==> src/rtl/evaluate_taper_if.sv <==
// rtl/evaluate_taper_if.sv - position/term handshake and score bus for evaluate_taper
interface evaluate_taper_if #(
    parameter int EVAL_WIDTH = 24,
    parameter int NUM_TERMS  = 4
);
    logic                            board_valid;
    logic                            clear_eval;
    logic                            white_to_move;
    logic [8:0]                      phase;
    logic [NUM_TERMS*EVAL_WIDTH-1:0] terms_mg;
    logic [NUM_TERMS*EVAL_WIDTH-1:0] terms_eg;
    logic [NUM_TERMS-1:0]            terms_valid;
    logic signed [EVAL_WIDTH-1:0]    eval;
    logic                            eval_valid;

    modport master (
        output board_valid, clear_eval, white_to_move, phase,
        output terms_mg, terms_eg, terms_valid,
        input  eval, eval_valid
    );

    modport slave (
        input  board_valid, clear_eval, white_to_move, phase,
        input  terms_mg, terms_eg, terms_valid,
        output eval, eval_valid
    );
endinterface

==> src/rtl/evaluate_taper.sv <==
// rtl/evaluate_taper.sv - sums per-feature mg/eg terms and blends them by game phase
module evaluate_taper #(
    parameter int EVAL_WIDTH = 24,
    parameter int NUM_TERMS  = 4
) (
    input logic               clk,
    input logic               reset,
    evaluate_taper_if.slave   bus
);
    localparam int ACC_W = EVAL_WIDTH + 4;
    localparam int P_W   = ACC_W + 10;
    localparam int KW    = (NUM_TERMS > 1) ? $clog2(NUM_TERMS) : 1;
    localparam logic signed [P_W-1:0] MAXP = P_W'((64'sd1 <<< (EVAL_WIDTH - 1)) - 1);

    typedef enum logic [2:0] {IDLE, WAIT, SUM, MUL, OUT, DONE} state_t;

    state_t                       state;
    logic [8:0]                   ph;
    logic                         stm;
    logic [KW-1:0]                k;
    logic signed [EVAL_WIDTH-1:0] mg_q [NUM_TERMS];
    logic signed [EVAL_WIDTH-1:0] eg_q [NUM_TERMS];
    logic signed [ACC_W-1:0]      acc_mg;
    logic signed [ACC_W-1:0]      acc_eg;
    logic signed [P_W-1:0]        p_q;
    logic signed [EVAL_WIDTH-1:0] eval_q;
    logic                         eval_valid_q;

    logic signed [P_W-1:0]        r;
    logic signed [P_W-1:0]        sat;
    logic signed [EVAL_WIDTH-1:0] sat_lo;
    logic signed [EVAL_WIDTH-1:0] result;

    // Symmetric saturation keeps the side-to-move negation overflow-free.
    always_comb begin
        r = p_q >>> 8;
        sat = r;
        if (r > MAXP)
            sat = MAXP;
        else if (r < -MAXP)
            sat = -MAXP;
        sat_lo = sat[EVAL_WIDTH-1:0];
        result = stm ? sat_lo : -sat_lo;
    end

    always_ff @(posedge clk) begin
        if (reset) begin
            state        <= IDLE;
            ph           <= '0;
            stm          <= 1'b0;
            k            <= '0;
            acc_mg       <= '0;
            acc_eg       <= '0;
            p_q          <= '0;
            eval_q       <= '0;
            eval_valid_q <= 1'b0;
            for (int i = 0; i < NUM_TERMS; i++) begin
                mg_q[i] <= '0;
                eg_q[i] <= '0;
            end
        end else if (bus.clear_eval) begin
            state        <= IDLE;
            eval_valid_q <= 1'b0;
        end else begin
            case (state)
                IDLE: begin
                    if (bus.board_valid) begin
                        ph    <= (bus.phase > 9'd256) ? 9'd256 : bus.phase;
                        stm   <= bus.white_to_move;
                        state <= WAIT;
                    end
                end
                WAIT: begin
                    if (&bus.terms_valid) begin
                        for (int i = 0; i < NUM_TERMS; i++) begin
                            mg_q[i] <= bus.terms_mg[i*EVAL_WIDTH +: EVAL_WIDTH];
                            eg_q[i] <= bus.terms_eg[i*EVAL_WIDTH +: EVAL_WIDTH];
                        end
                        acc_mg <= '0;
                        acc_eg <= '0;
                        k      <= '0;
                        state  <= SUM;
                    end
                end
                SUM: begin
                    acc_mg <= acc_mg + ACC_W'(mg_q[k]);
                    acc_eg <= acc_eg + ACC_W'(eg_q[k]);
                    k      <= k + 1'b1;
                    if (k == KW'(NUM_TERMS - 1))
                        state <= MUL;
                end
                MUL: begin
                    p_q <= P_W'(acc_mg) * P_W'($signed({1'b0, ph}))
                         + P_W'(acc_eg) * P_W'($signed({1'b0, 9'd256 - ph}));
                    state <= OUT;
                end
                OUT: begin
                    eval_q       <= result;
                    eval_valid_q <= 1'b1;
                    state        <= DONE;
                end
                DONE: state <= DONE;
                default: state <= IDLE;
            endcase
        end
    end

    assign bus.eval       = eval_q;
    assign bus.eval_valid = eval_valid_q;
endmodule

==> src/flat_wrapper.sv <==
// flat-port wrapper written by rule: the top's interface ports become plain ports
module evaluate_taper_flat 
#(
    parameter int EVAL_WIDTH = 24,
    parameter int NUM_TERMS  = 4
)
  (clk, reset, bus_board_valid, bus_clear_eval, bus_white_to_move, bus_phase, bus_terms_mg, bus_terms_eg, bus_terms_valid, bus_eval, bus_eval_valid);
  evaluate_taper_if #(.EVAL_WIDTH(EVAL_WIDTH), .NUM_TERMS(NUM_TERMS)) bus_i ();
  input logic clk;
  input logic reset;
  input wire logic [$bits(bus_i.board_valid)-1:0] bus_board_valid;
  input wire logic [$bits(bus_i.clear_eval)-1:0] bus_clear_eval;
  input wire logic [$bits(bus_i.white_to_move)-1:0] bus_white_to_move;
  input wire logic [$bits(bus_i.phase)-1:0] bus_phase;
  input wire logic [$bits(bus_i.terms_mg)-1:0] bus_terms_mg;
  input wire logic [$bits(bus_i.terms_eg)-1:0] bus_terms_eg;
  input wire logic [$bits(bus_i.terms_valid)-1:0] bus_terms_valid;
  output wire logic [$bits(bus_i.eval)-1:0] bus_eval;
  output wire logic [$bits(bus_i.eval_valid)-1:0] bus_eval_valid;
  assign bus_i.board_valid = bus_board_valid;
  assign bus_i.clear_eval = bus_clear_eval;
  assign bus_i.white_to_move = bus_white_to_move;
  assign bus_i.phase = bus_phase;
  assign bus_i.terms_mg = bus_terms_mg;
  assign bus_i.terms_eg = bus_terms_eg;
  assign bus_i.terms_valid = bus_terms_valid;
  assign bus_eval = bus_i.eval;
  assign bus_eval_valid = bus_i.eval_valid;
  evaluate_taper #(.EVAL_WIDTH(EVAL_WIDTH), .NUM_TERMS(NUM_TERMS)) u_core (.clk(clk), .reset(reset), .bus(bus_i));
endmodule
==> config.mk <==
export PLATFORM = asap7
export DESIGN_NAME = evaluate_taper_flat
export DESIGN_NICKNAME = d
export VERILOG_FILES = /design/src/rtl/evaluate_taper_if.sv /design/src/rtl/evaluate_taper.sv /design/src/flat_wrapper.sv
export SDC_FILE = /design/constraint.sdc
export NUM_CORES = 2
export LEC_CHECK = 0
export ABC_AREA = 1
export BUFFER_PORTS_ARGS = -buffer_cell BUFx2_ASAP7_75t_R
export CAP_MARGIN = 20
export CORE_MARGIN = 1.5
export CORE_UTILIZATION = 60
export CORNER = TC
export CTS_CLUSTER_DIAMETER = 20
export DETAILED_ROUTE_END_ITERATION = 16
export PLACE_DENSITY = 0.82
export SETUP_SLACK_MARGIN = 20.0
export SYNTH_ARGS = -nofsm -noshare
export SYNTH_HDL_FRONTEND = slang
export SYNTH_SLANG_ARGS = --single-unit
==> constraint.sdc <==
# times in ps, capacitances in fF
create_clock -name clk -period 1080 [get_ports clk]
set_clock_uncertainty 15 [all_clocks]
set_input_delay 162 -clock clk [delete_from_list [all_inputs] [get_ports clk]]
set_output_delay 162 -clock clk [all_outputs]
set_load 5 [all_outputs]
==> asap7_excerpts/config.mk <==
# Excerpt of asap7/config.mk
# The design's config.mk overrides what is set with ?=.
export DONT_USE_CELLS          = *x1p*_ASAP7* *xp*_ASAP7*
export DONT_USE_CELLS          += SDF* ICG*
export IO_PLACER_H             ?= M4
export IO_PLACER_V             ?= M5
export MIN_ROUTING_LAYER       ?= M2
export MIN_CLK_ROUTING_LAYER   ?= M4
export MAX_ROUTING_LAYER       ?= M7
==> asap7_excerpts/tech.lef <==
# Excerpt of asap7/lef/asap7_tech_1x_201209.lef
LAYER M1
  TYPE ROUTING ;
  DIRECTION VERTICAL ;
  PITCH 0.036 ;
  WIDTH 0.018 ;
END M1
LAYER M2
  TYPE ROUTING ;
  DIRECTION HORIZONTAL ;
  WIDTH 0.018 ;
  PITCH 0.045 0.036 ;
END M2
LAYER M3
  TYPE ROUTING ;
  DIRECTION VERTICAL ;
  PITCH 0.036 ;
  WIDTH 0.018 ;
END M3
LAYER M4
  TYPE ROUTING ;
  DIRECTION HORIZONTAL ;
  PITCH 0.048 ;
  WIDTH 0.024 ;
END M4
LAYER M5
  TYPE ROUTING ;
  DIRECTION VERTICAL ;
  PITCH 0.048 ;
  WIDTH 0.024 ;
END M5
LAYER M6
  TYPE ROUTING ;
  DIRECTION HORIZONTAL ;
  PITCH 0.064 ;
  WIDTH 0.032 ;
END M6
LAYER M7
  TYPE ROUTING ;
  DIRECTION VERTICAL ;
  PITCH 0.064 ;
  WIDTH 0.032 ;
  TYPE ROUTING ;
  DIRECTION VERTICAL ;
END M7
# Excerpt of asap7/lef/asap7sc7p5t_28_R_1x_220121a.lef
SITE asap7sc7p5t
  CLASS CORE ;
  SIZE 0.054 BY 0.270 ;
END asap7sc7p5t
==> asap7_excerpts/setRC.tcl <==
# Excerpt of asap7/setRC.tcl
# kohm/um and fF/um, for estimates until the routed wires are extracted.
set_layer_rc -layer M2 -resistance 4.62311E-02 -capacitance 1.84542E-01
set_layer_rc -layer M3 -resistance 3.63251E-02 -capacitance 1.53955E-01
set_layer_rc -layer M4 -resistance 2.03083E-02 -capacitance 1.89434E-01
set_layer_rc -layer M5 -resistance 1.93005E-02 -capacitance 1.71593E-01
set_layer_rc -layer M6 -resistance 1.18619E-02 -capacitance 1.76146E-01
set_layer_rc -layer M7 -resistance 1.25311E-02 -capacitance 1.47030E-01
set_wire_rc -signal -resistance 3.23151E-02 -capacitance 1.73323E-01
set_wire_rc -clock -resistance 5.13971E-02 -capacitance 1.44549E-01
==> asap7_excerpts/cells.lib <==
/* Parts of the Liberty data used for synthesis and timing (excerpt, values as in the source). It
   holds, for a selection of cell families, the type with the most instances after synthesis. It
   also covers part of the worst setup path after layout. Delay tables are given for some arcs of
   that path. Of an arc's conditions, only those that set its delay on the path are kept. Further
   tables are examples, with their first few index points only. Units and nominal conditions, the
   same in each file, are given once. Everything else is left out. */
/* asap7/lib/NLDM/asap7sc7p5t_INVBUF_RVT_TT_nldm_220122.lib.gz */
library (asap7sc7p5t_INVBUF_RVT_TT_nldm_211120) {
  delay_model : table_lookup;
  capacitive_load_unit (1,ff);
  leakage_power_unit : "1pW";
  time_unit : "1ps";
  voltage_unit : "1V";
  input_threshold_pct_fall : 50;
  input_threshold_pct_rise : 50;
  nom_temperature : 25;
  nom_voltage : 0.7;
  output_threshold_pct_fall : 50;
  output_threshold_pct_rise : 50;
  slew_lower_threshold_pct_fall : 10;
  slew_lower_threshold_pct_rise : 10;
  slew_upper_threshold_pct_fall : 90;
  slew_upper_threshold_pct_rise : 90;
  operating_conditions (PVT_0P7V_25C) {
    process : 1;
    temperature : 25;
    voltage : 0.7;
  }
  cell (INVx1_ASAP7_75t_R) {
    area : 0.04374;
    leakage_power () {
      value : 51.1588;
    }
    pin (Y) {
      direction : output;
      function : "!A";
    }
    pin (A) {
      direction : input;
      capacitance : 0.619928;
    }
  }
}
/* asap7/lib/NLDM/asap7sc7p5t_OA_RVT_TT_nldm_211120.lib.gz */
library (asap7sc7p5t_OA_RVT_TT_nldm_211120) {
  lu_table_template (delay_template_7x7_x1) {
    variable_1 : input_net_transition;
    variable_2 : total_output_net_capacitance;
  }
  cell (OA21x2_ASAP7_75t_R) {
    area : 0.10206;
    pin (Y) {
      direction : output;
      function : "(A1 * B) + (A2 * B)";
      timing () {
        related_pin : "A2";
        timing_sense : positive_unate;
        timing_type : combinational;
        cell_fall (delay_template_7x7_x1) {
          index_1 ("5, 10, 20, 40, 80, 160, 320");
          index_2 ("1.44, 2.88, 5.76, 11.52, 23.04, 46.08, 92.16");
          values ( \
            "23.7496, 27.2029, 32.9431, 43.0255, 62.0723, 99.6304, 174.522", \
            "25.1128, 28.5773, 34.3032, 44.415, 63.4473, 101.005, 175.893", \
            "28.2634, 31.7266, 37.4671, 47.5623, 66.6215, 104.268, 179.098", \
            "34.282, 37.7652, 43.53, 53.5663, 72.6427, 110.264, 185.039", \
            "42.9291, 46.6267, 52.5942, 62.9456, 82.053, 119.585, 194.456", \
            "55.0393, 59.0121, 65.3016, 75.7632, 95.0174, 132.842, 207.39", \
            "71.4792, 75.9554, 82.7653, 93.5677, 112.82, 150.28, 225.441" \
          );
        }
      }
    }
    pin (A1) {
      direction : input;
      capacitance : 0.554684;
    }
    pin (A2) {
      direction : input;
      capacitance : 0.584891;
    }
    pin (B) {
      direction : input;
      capacitance : 0.572654;
    }
  }
}
/* asap7/lib/NLDM/asap7sc7p5t_SEQ_RVT_TT_nldm_220123.lib */
library (asap7sc7p5t_SEQ_RVT_TT_nldm_220123) {
  power_lut_template (passive_power_template_7x1) {
    variable_1 : input_transition_time;
  }
  cell (DFFHQNx1_ASAP7_75t_R) {
    area : 0.2916;
    leakage_power () {
      value : 229.737;
    }
    pin (QN) {
      direction : output;
      function : "IQN";
    }
    pin (CLK) {
      direction : input;
      capacitance : 0.474736;
      internal_power () {
        when : "(!D * !QN)";
        fall_power (passive_power_template_7x1) {
          index_1 ("5, 10, 20");
          values ( \
            "0.573837, 0.570405, 0.564506" \
          );
        }
      }
    }
    pin (D) {
      direction : input;
      capacitance : 0.558822;
    }
    ff (IQN,IQNN) {
      clocked_on : "CLK";
      next_state : "!D";
    }
  }
}
/* asap7/lib/NLDM/asap7sc7p5t_SIMPLE_RVT_TT_nldm_211120.lib.gz */
library (asap7sc7p5t_SIMPLE_RVT_TT_nldm_211120) {
  lu_table_template (delay_template_7x7_x1) {
    variable_1 : input_net_transition;
    variable_2 : total_output_net_capacitance;
  }
  cell (AND2x2_ASAP7_75t_R) {
    area : 0.08748;
    leakage_power () {
      value : 149.786;
    }
    pin (Y) {
      direction : output;
      function : "(A * B)";
    }
    pin (A) {
      direction : input;
      capacitance : 0.483326;
    }
    pin (B) {
      direction : input;
      capacitance : 0.526322;
    }
  }
  cell (FAx1_ASAP7_75t_R) {
    area : 0.20412;
    leakage_power () {
      value : 212.189;
    }
    pin (CON) {
      direction : output;
      function : "(!A * !B) + (!A * !CI) + (!B * !CI)";
      timing () {
        related_pin : "CI";
        timing_sense : negative_unate;
        timing_type : combinational;
        when : "(!A * B)";
        cell_rise (delay_template_7x7_x1) {
          index_1 ("5, 10, 20, 40, 80, 160, 320");
          index_2 ("0.72, 1.44, 2.88, 5.76, 11.52, 23.04, 46.08");
          values ( \
            "18.5292, 24.3588, 35.7799, 58.4032, 103.493, 193.529, 373.62", \
            "20.0723, 25.8776, 37.3081, 60.1437, 105.255, 195.299, 375.353", \
            "23.0903, 28.9828, 40.3977, 63.193, 108.287, 198.24, 378.392", \
            "29.4827, 35.5839, 47.0042, 69.6555, 114.823, 204.723, 384.704", \
            "38.4409, 46.6601, 60.2238, 83.0802, 127.573, 217.715, 398.184", \
            "50.8361, 61.5532, 79.7082, 108.747, 155.583, 244.996, 424.536", \
            "67.4513, 81.5754, 105.874, 144.815, 205.82, 300.854, 479.231" \
          );
        }
      }
    }
    pin (SN) {
      direction : output;
      function : "(A * B * !CI) + (A * !B * CI) + (!A * B * CI) + (!A * !B * !CI)";
    }
    pin (A) {
      direction : input;
      capacitance : 1.82696;
    }
    pin (B) {
      direction : input;
      capacitance : 1.99671;
    }
    pin (CI) {
      direction : input;
      capacitance : 1.49446;
    }
  }
  cell (NOR2x1_ASAP7_75t_R) {
    area : 0.08748;
    leakage_power () {
      value : 82.0628;
    }
    pin (Y) {
      direction : output;
      function : "(!A * !B)";
    }
    pin (A) {
      direction : input;
      capacitance : 1.00136;
    }
    pin (B) {
      direction : input;
      capacitance : 1.01718;
    }
  }
}
* Yosys cells after proc, flatten, opt, wreduce, memory -nomap -nowiden
Memories as Yosys holds them, arrays and structs flattened. A register that Yosys moved wholly into a read port is not among the register bits.
Index checks and enable logic that the tools add are counted.
** Word-level totals
- Bits in registers :: 134
- RAM bits :: 192
- Output and inout port bits :: 25
- Logic and storage cells :: 82
- Memories kept :: 2
** Memory list
- u_core.eg_q :: depth 4, bits a word 24, rd ports 1, clocked after memory_dff 1, write ports 4, line evaluate_taper.sv:22 : logic signed [EVAL_WIDTH-1:0] eg_q [NUM_TERMS];
- u_core.mg_q :: depth 4, bits a word 24, rd ports 1, clocked after memory_dff 1, write ports 4, line evaluate_taper.sv:21 : logic signed [EVAL_WIDTH-1:0] mg_q [NUM_TERMS];
** Operators by class
- $add $sub $neg :: 6
- Multipliers :: 2
- Magnitude comparators :: 3
- Eq/ne operators :: 9
- Mux-type cells :: 32
- Bitwise operators :: 9
- Reduce and logical (&&, ||, !) cells :: 10
** Operator list (number)
- $mux 24 :: 11
- $pmux 28 s2 :: 2
- $mul 28x10->38 :: 2
- $add 28x24->28 :: 2
- $add 38x38->38 :: 1
- $gt 30x24->1 const B :: 1
- $lt 30x24->1 const B :: 1
- $mux 28 :: 1
- $neg 24->24 :: 1
- $pmux 3 s5 :: 1
- $mux 2 :: 5
- $gt 9x9->1 const B :: 1
- $mux 3 :: 3
- $mux 9 :: 1
- $reduce_and 3->1 :: 3
- $sub 9x9->9 const A :: 1
- $or 1x1->1 :: 8
- $mux 1 :: 7
- $eq 3x2->1 const B :: 2
- $eq 3x3->1 const B :: 2
- $ne 2x1->1 const B :: 2
- $pmux 2 s2 :: 1
- $reduce_and 2->1 :: 2
- $reduce_and 4->1 :: 1
- other kinds (8) :: 9

* Logic depth before layout (Yosys ltp)
- Depth in word-level cells :: 7
- Gate-level depth with buffers :: 34
- Depth with buffers taken out :: 31

* Worst setup path before layout
OpenSTA, ideal clock, no wires.
- Path kind :: reg2reg
- Start point :: register u_core.ph[1]
- End point :: register u_core.p_q[28]
- Arrival :: 944.8 ps
- Data required time :: 1043.9 ps
- Slack :: 99.1 ps
- Stages on the path, launching flop included :: 33
- Period minus slack after synthesis :: 980.9 ps
- Cell sequence :: DFFHQNx1 -> AND2x2 -> AND3x2 -> AND3x4 -> AND2x2 -> NAND2x1 -> NAND2x2 -> AND2x4 -> BUFx2 -> NAND2x1 -> XOR2x2 -> FAx1 -> INVx1 -> FAx1 -> INVx1 -> FAx1 -> INVx1 -> FAx1 -> INVx1 -> FAx1 -> INVx1 -> FAx1 -> XOR2x2 -> AND2x2 -> AND2x2 -> AND2x2 -> NOR2x1 -> INVx1 -> NAND2x1 -> AOI21x1 -> NOR2x1 -> XOR2x2 -> AOI21x1
** Between the ends
- Word-level cells in the longest chain between the ends :: 3
- Elaborated cells between the ends (all ways) :: 4
- Classes of those cells :: add/sub: 2; mul: 2
** RTL lines
- start: declaration :: line evaluate_taper.sv:18 : logic [8:0] ph;
- start signal: assignment :: line evaluate_taper.sv:68 : ph <= (bus.phase > 9'd256) ? 9'd256 : bus.phase;
- $sub 9x9->9 :: line evaluate_taper.sv:94 : + P_W'(acc_eg) * P_W'($signed({1'b0, 9'd256 - ph}));
- $mul 28x10->38 :: line evaluate_taper.sv:94
- $add 38x38->38 * :: line evaluate_taper.sv:94
- end signal: assignment :: line evaluate_taper.sv:93 : p_q <= P_W'(acc_mg) * P_W'($signed({1'b0, ph}))
- end: declaration :: line evaluate_taper.sv:25 : logic signed [P_W-1:0] p_q;
Every way passes the cells marked *; elsewhere a longest branch is shown, timed or not.
A chain may end at the register's enable or synchronous reset.

* Final worst setup path
- Start point :: register u_core.ph[2]
- End point :: register u_core.p_q[37]
Same word-level chain as after synthesis.

* The excerpt's cells in the synthesized netlist
** Cells by type
- INVx1 :: number 1216, total area 53.188 µm²
- NOR2x1 :: number 531, total area 46.452 µm²
- FAx1 :: number 455, total area 92.875 µm²
- AND2x2 :: number 340, total area 29.743 µm²
- DFFHQNx1 :: number 320, total area 93.312 µm²
- OA21x2 :: number 140, total area 14.288 µm²
- other types (37) :: number 1588, total area 170.673 µm²
- total :: number 4590, total area 500.531 µm²

* Slew, load and delay along the final worst setup path
Loads are pin plus wire capacitance. Wire resistance can move a delay away from a plain table lookup.
** Launch
- Path kind :: reg2reg
- Launch clock arrival :: 97.6 ps
** Arcs
- DFFHQNx1 :: arc CLK to QN, transitions rise to rise, wire delay to the input 0.0 ps, input transition 15.7 ps, fanout 3, load 2.59 fF, cell delay 61.6 ps, arrival at the output 159.2 ps
- INVx1 :: arc A to Y, transitions rise to fall, wire delay to the input 0.1 ps, input transition 35.0 ps, fanout 5, load 5.35 fF, cell delay 31.4 ps, arrival at the output 190.7 ps
- AO21x1 :: arc B to Y, transitions fall to fall, wire delay to the input 0.5 ps, input transition 43.8 ps, fanout 5, load 4.00 fF, cell delay 41.7 ps, arrival at the output 232.9 ps
- NAND2x1 :: arc B to Y, transitions fall to rise, wire delay to the input 0.2 ps, input transition 32.9 ps, fanout 13, load 10.22 fF, cell delay 54.8 ps, arrival at the output 287.9 ps
- AND2x2 :: arc B to Y, transitions rise to rise, wire delay to the input 4.9 ps, input transition 103.6 ps, fanout 4, load 4.00 fF, cell delay 44.7 ps, arrival at the output 337.5 ps
- XOR2x2 :: arc B to Y, transitions rise to fall, wire delay to the input 0.2 ps, input transition 25.1 ps, fanout 2, load 2.05 fF, cell delay 32.0 ps, arrival at the output 369.7 ps
- XOR2x2 :: arc A to Y, transitions fall to rise, wire delay to the input 0.1 ps, input transition 14.1 ps, fanout 5, load 7.58 fF, cell delay 48.6 ps, arrival at the output 418.4 ps
- INVx1 :: arc A to Y, transitions rise to fall, wire delay to the input 1.2 ps, input transition 40.6 ps, fanout 1, load 1.60 fF, cell delay 18.6 ps, arrival at the output 438.2 ps
- FAx1 :: arc CI to CON, transitions fall to rise, wire delay to the input 0.1 ps, input transition 20.8 ps, fanout 5, load 5.48 fF, cell delay 60.9 ps, arrival at the output 499.2 ps
- FAx1 :: arc CON to SN, transitions rise to fall, wire delay to the input 0.0 ps, input transition 114.4 ps, fanout 1, load 0.75 fF, cell delay 27.1 ps, arrival at the output 526.4 ps
- BUFx3 :: arc A to Y, transitions fall to fall, wire delay to the input 0.1 ps, input transition 34.8 ps, fanout 4, load 3.59 fF, cell delay 29.7 ps, arrival at the output 556.2 ps
- INVx1 :: arc A to Y, transitions fall to rise, wire delay to the input 0.4 ps, input transition 13.8 ps, fanout 2, load 1.91 fF, cell delay 14.8 ps, arrival at the output 571.4 ps
- (+7 left out)
- FAx1 :: arc A to CON, transitions fall to rise, wire delay to the input 0.1 ps, input transition 22.4 ps, fanout 1, load 1.97 fF, cell delay 34.5 ps, arrival at the output 776.5 ps
- FAx1 :: arc CON to SN, transitions rise to fall, wire delay to the input 0.0 ps, input transition 53.6 ps, fanout 1, load 0.88 fF, cell delay 21.4 ps, arrival at the output 797.8 ps
- INVx1 :: arc A to Y, transitions fall to rise, wire delay to the input 0.1 ps, input transition 31.3 ps, fanout 1, load 1.84 fF, cell delay 20.2 ps, arrival at the output 818.2 ps
- FAx1 :: arc A to SN, transitions rise to fall, wire delay to the input 0.0 ps, input transition 24.2 ps, fanout 2, load 2.20 fF, cell delay 70.9 ps, arrival at the output 889.1 ps
- XOR2x2 :: arc B to Y, transitions fall to rise, wire delay to the input 0.2 ps, input transition 81.7 ps, fanout 5, load 4.81 fF, cell delay 60.0 ps, arrival at the output 949.2 ps
- AND2x2 :: arc A to Y, transitions rise to rise, wire delay to the input 0.9 ps, input transition 29.7 ps, fanout 2, load 1.43 fF, cell delay 25.0 ps, arrival at the output 975.1 ps
- AND2x2 :: arc B to Y, transitions rise to rise, wire delay to the input 0.0 ps, input transition 12.0 ps, fanout 2, load 2.00 fF, cell delay 23.0 ps, arrival at the output 998.1 ps
- NAND2x1 :: arc B to Y, transitions rise to fall, wire delay to the input 0.1 ps, input transition 14.3 ps, fanout 2, load 1.24 fF, cell delay 10.8 ps, arrival at the output 1009.0 ps
- OR2x2 :: arc A to Y, transitions fall to fall, wire delay to the input 0.1 ps, input transition 12.6 ps, fanout 1, load 0.63 fF, cell delay 23.4 ps, arrival at the output 1032.5 ps
- OA21x2 :: arc A2 to Y, transitions fall to fall, wire delay to the input 0.0 ps, input transition 8.4 ps, fanout 2, load 1.60 fF, cell delay 25.0 ps, arrival at the output 1057.5 ps
- OR2x2 :: arc B to Y, transitions fall to fall, wire delay to the input 0.1 ps, input transition 12.2 ps, fanout 1, load 1.03 fF, cell delay 23.8 ps, arrival at the output 1081.4 ps
- AOI21x1 :: arc A2 to Y, transitions fall to rise, wire delay to the input 0.1 ps, input transition 9.6 ps, fanout 1, load 0.63 fF, cell delay 11.2 ps, arrival at the output 1092.7 ps
** End of the path
- Arrival :: 1092.7 ps
- Data required time :: 1148.0 ps
- Slack :: 55.3 ps

==> flow_summary.json <==
{
  "grt_pass1_vias": 33900,
  "period_share": 0.949,
  "min_from": "u_core.eg_q[2][0]",
  "dp.cells": 4892,
  "clock_latency_ps": 101,
  "rrSetupSlack_ps": 55,
  "netlist_area_um2": 501,
  "hold_violations": 0,
  "finalWeightedCongestion": 0.630,
  "routed_wl_mm": 10.8,
  "htreeDepth": 1,
  "vias": 35800,
  "final_nets": 5330,
  "yosys.area_share.simple": 0.223,
  "layout_setup_ws_ps": 55.3,
  "vias_per_cell": 7.25,
  "setup_viol": 0,
  "drt_iter0_drc": 1025,
  "cp-start-kind": "flop",
  "grt_overflow": 0,
  "grt_max_degree": 194,
  "cpMostUsedCell": "INVx1",
  "dpl.hpwl_mm": 8.78,
  "clockBufferDepth": 3,
  "synth_xor_area_frac": 0.0753,
  "hold_end": "u_core.eg_q[2][0]",
  "initial_utilization": 0.606,
  "clk_pin_slew_ps": 17,
  "p_leak_nw": 542,
  "wl_m4_mm": 1.70,
  "hold_buffers": 0,
  "ios": 235,
  "ys_seq_area_frac": 0.186,
  "endpoint_kind": "flop",
  "synth_compound_area_frac": 0.185,
  "fmax_mhz": 976,
  "setup_tns_ps": 0,
  "syn_inst": 4590,
  "drc": 0,
  "layout_common_cells": "INVx1 (1214), NOR2x1 (530), FAx1 (455)",
  "pre_cts_slack_ps": 36.1,
  "slowest_stage": "FAx1",
  "r2r_cells": 26,
  "grt_pass1_wl_mm": 17.1,
  "rsz0062_at_grt": "false",
  "worst_pin_slew_ps": 248,
  "synthFlopType": "DFFHQNx1",
  "drtPass1Iterations": 5,
  "p_per_area_nw_per_um2": 1380,
  "hp-class": "reg -> reg",
  "min_period_ps": 1025,
  "slew_viol_final": 0,
  "layout_commonest_cell": "INVx1",
  "status": "completed",
  "die_area_um2": 1020,
  "syn_nets": 5255,
  "antenna_cells": 0,
  "synth_cell_types": 43,
  "whs_path_depth": 2,
  "drt-m2-wl_mm": 3.43,
  "synth_comb_area_leader": "simple AND/OR/NAND/NOR gates",
  "grtUsageTotal": 0.128,
  "areaGrowthSynthToFinish_pct": 4.42,
  "r2r_end": "u_core.p_q[37]",
  "drive_gt1_frac": 0.233,
  "syn_area_per_cell_um2": 0.109,
  "cts_tree": "built",
  "r2r_start": "u_core.ph[2]",
  "cp_max_fo": 13,
  "coreArea_um2": 825,
  "required_ps": 1148,
  "cap_viol_max_count": 0,
  "slew_headroom": 0.224,
  "ant_nets": 0,
  "fin_cells": 4944,
  "cp_data_arrival_time_ps": 1093,
  "ys_seq_elements": 320,
  "wl_m3_mm": 5.47,
  "fillerInstances": 4162,
  "final_util": 0.633,
  "chipHeight_um": 31.9,
  "cts_made_buffers": 20,
  "synth-adder-area-share": 0.187,
  "io_buffers": 234,
  "yosysWarnings": 1,
  "cts_sinks": 320,
  "rows": 106,
  "critPathKind": "reg -> reg",
  "die_width_um": 31.9,
  "post_drt_wl_per_cell_um": 2.18,
  "cts_root_buf": "BUFx8",
  "slowest_delay_ps": 88,
  "async_reset_ff_frac": 0,
  "ir_worst_vdd_mv": 1.23
}
-- through the flow --
step / hold WS, ps / cell area (µm²) / total power [W]
2_1_floorplan: 46.8 / 501 / 0.000428
3_3_place_gp: 47.5 / 511 / 0.000447
3_5_place_dp: 48.0 / 511 / 0.000448
4_1_cts: 48.1 / 520 / 0.000720
5_1_grt: 49.7 / 523 / 0.000736
6_report: 48.0 / 523 / 0.000723
-- metal layers --
| layer | up-vias | global-route usage | share of wire |
|---|---|---|---|
| M1 | 13100 | - | - |
| M2 | 19800 | 0.293 | 0.32 |
| M3 | 2743 | 0.272 | 0.51 |
| M4 | 202 | 0.0447 | 0.16 |
| M5 | 6 | 0.0124 | 0.017 |
| M6 | 0 | 0 | 0.00065 |
| M7 | - | 0 | 0 |
-- synthesized netlist by cell type, types with 2 or more instances --
| library cell | n | area share |
|---|---|---|
| AND2x2 | 340 | 0.059 |
| AND3x1 | 49 | 0.0086 |
| AND4x1 | 7 | 0.0014 |
| AND5x1 | 3 | 0.00070 |
| AO21x1 | 243 | 0.042 |
| AO21x2 | 2 | 0.00041 |
| AO221x1 | 8 | 0.0023 |
| AO22x1 | 8 | 0.0021 |
| AO32x1 | 237 | 0.055 |
| AOI211x1 | 3 | 0.0010 |
| AOI21x1 | 145 | 0.034 |
| AOI221x1 | 3 | 0.0012 |
| AOI22x1 | 3 | 0.00087 |
| BUFx12f | 2 | 0.0010 |
| BUFx2 | 220 | 0.032 |
| BUFx3 | 10 | 0.0017 |
| BUFx4f | 2 | 0.00047 |
| DFFHQNx1 | 320 | 0.19 |
| FAx1 | 455 | 0.19 |
| INVx1 | 1216 | 0.11 |
| INVx2 | 8 | 0.00093 |
| MAJx2 | 7 | 0.0018 |
| NAND2x1 | 242 | 0.042 |
| NAND2x2 | 6 | 0.0017 |
| NAND3x1 | 17 | 0.0054 |
| NOR2x1 | 531 | 0.093 |
| NOR3x1 | 3 | 0.00096 |
| OA211x2 | 4 | 0.00093 |
| OA21x2 | 140 | 0.029 |
| OAI21x1 | 60 | 0.014 |
| OAI22x1 | 6 | 0.0017 |
| OR2x2 | 17 | 0.0030 |
| OR3x1 | 31 | 0.0054 |
| XNOR2x2 | 29 | 0.0093 |
| XOR2x2 | 205 | 0.066 |
-- worst max-delay path by stage --
stage / start / to / slack [ps]
after CTS: u_core.ph[1] / u_core.p_q[28] / 34
after detailed placement: u_core.ph[1] / u_core.p_q[28] / 36
after global routing: u_core.ph[0] / u_core.p_q[25] / 19
final: u_core.ph[2] / u_core.p_q[37] / 55
after global placement: u_core.ph[1] / u_core.p_q[28] / 53
after floorplan: u_core.ph[1] / u_core.p_q[28] / 99
-- state kept, by name, indices dropped and copies added, names as in the netlist, named ones only --
name / cells
u_core.k: 2
u_core.mg_q: 96
u_core.p_q: 30
u_core.ph: 9
u_core.eg_q: 96
u_core.acc_mg: 28
u_core.bus.eval: 24
u_core.bus.eval_valid: 1
u_core.stm: 1
u_core.state: 3
u_core.acc_eg: 28
-- repair_timing --
item | CTS | global route
setup endpoints to repair | 0 | 21
resized for setup | 0 | 4
setup buffers | 0 | 14
-- worst max-delay path, delay by kind of cell (launching register included) --
family                   cells  cell delay, ps
AO/OA/AOI/OAI                3              78
XOR/XNOR                     4             171
adder cells (fa/ha/maj)      5             315
buffers and inverters        7             153
flip-flops                   1              62
AND/OR/NAND/NOR              7             206
-- report_power, final --
| part | total [W] | switching (W) | internal, W |
|---|---|---|---|
| Combinational | 0.0000851 | 0.0000513 | 0.0000333 |
| Sequential | 0.000355 | 0.00000141 | 0.000353 |
| Clock | 0.000283 | 0.000139 | 0.000144 |
| Total | 0.000723 | 0.000192 | 0.000531 |
-- layout make-up --
class / instances / area (µm²) / area share
clock buffer: 27 / 7.12 / 0.0136
clock inverter: 8 / 1.71 / 0.00326
inverter: 1225 / 53.8 / 0.103
multi-input combinational: 2811 / 336 / 0.643
sequential: 320 / 93.4 / 0.179
tap: 266 / 7.76 / 0.0148
timing repair buffer: 287 / 23.1 / 0.0441
-- cell families after synthesis --
group | Yosys count
flops | 320
fa+ha+maj | 462
simple gates | 1250
xor+xnor | 235
buf+inv | 1460
compound gates | 863
No activity file was read; power rests on OpenSTA's default activity.
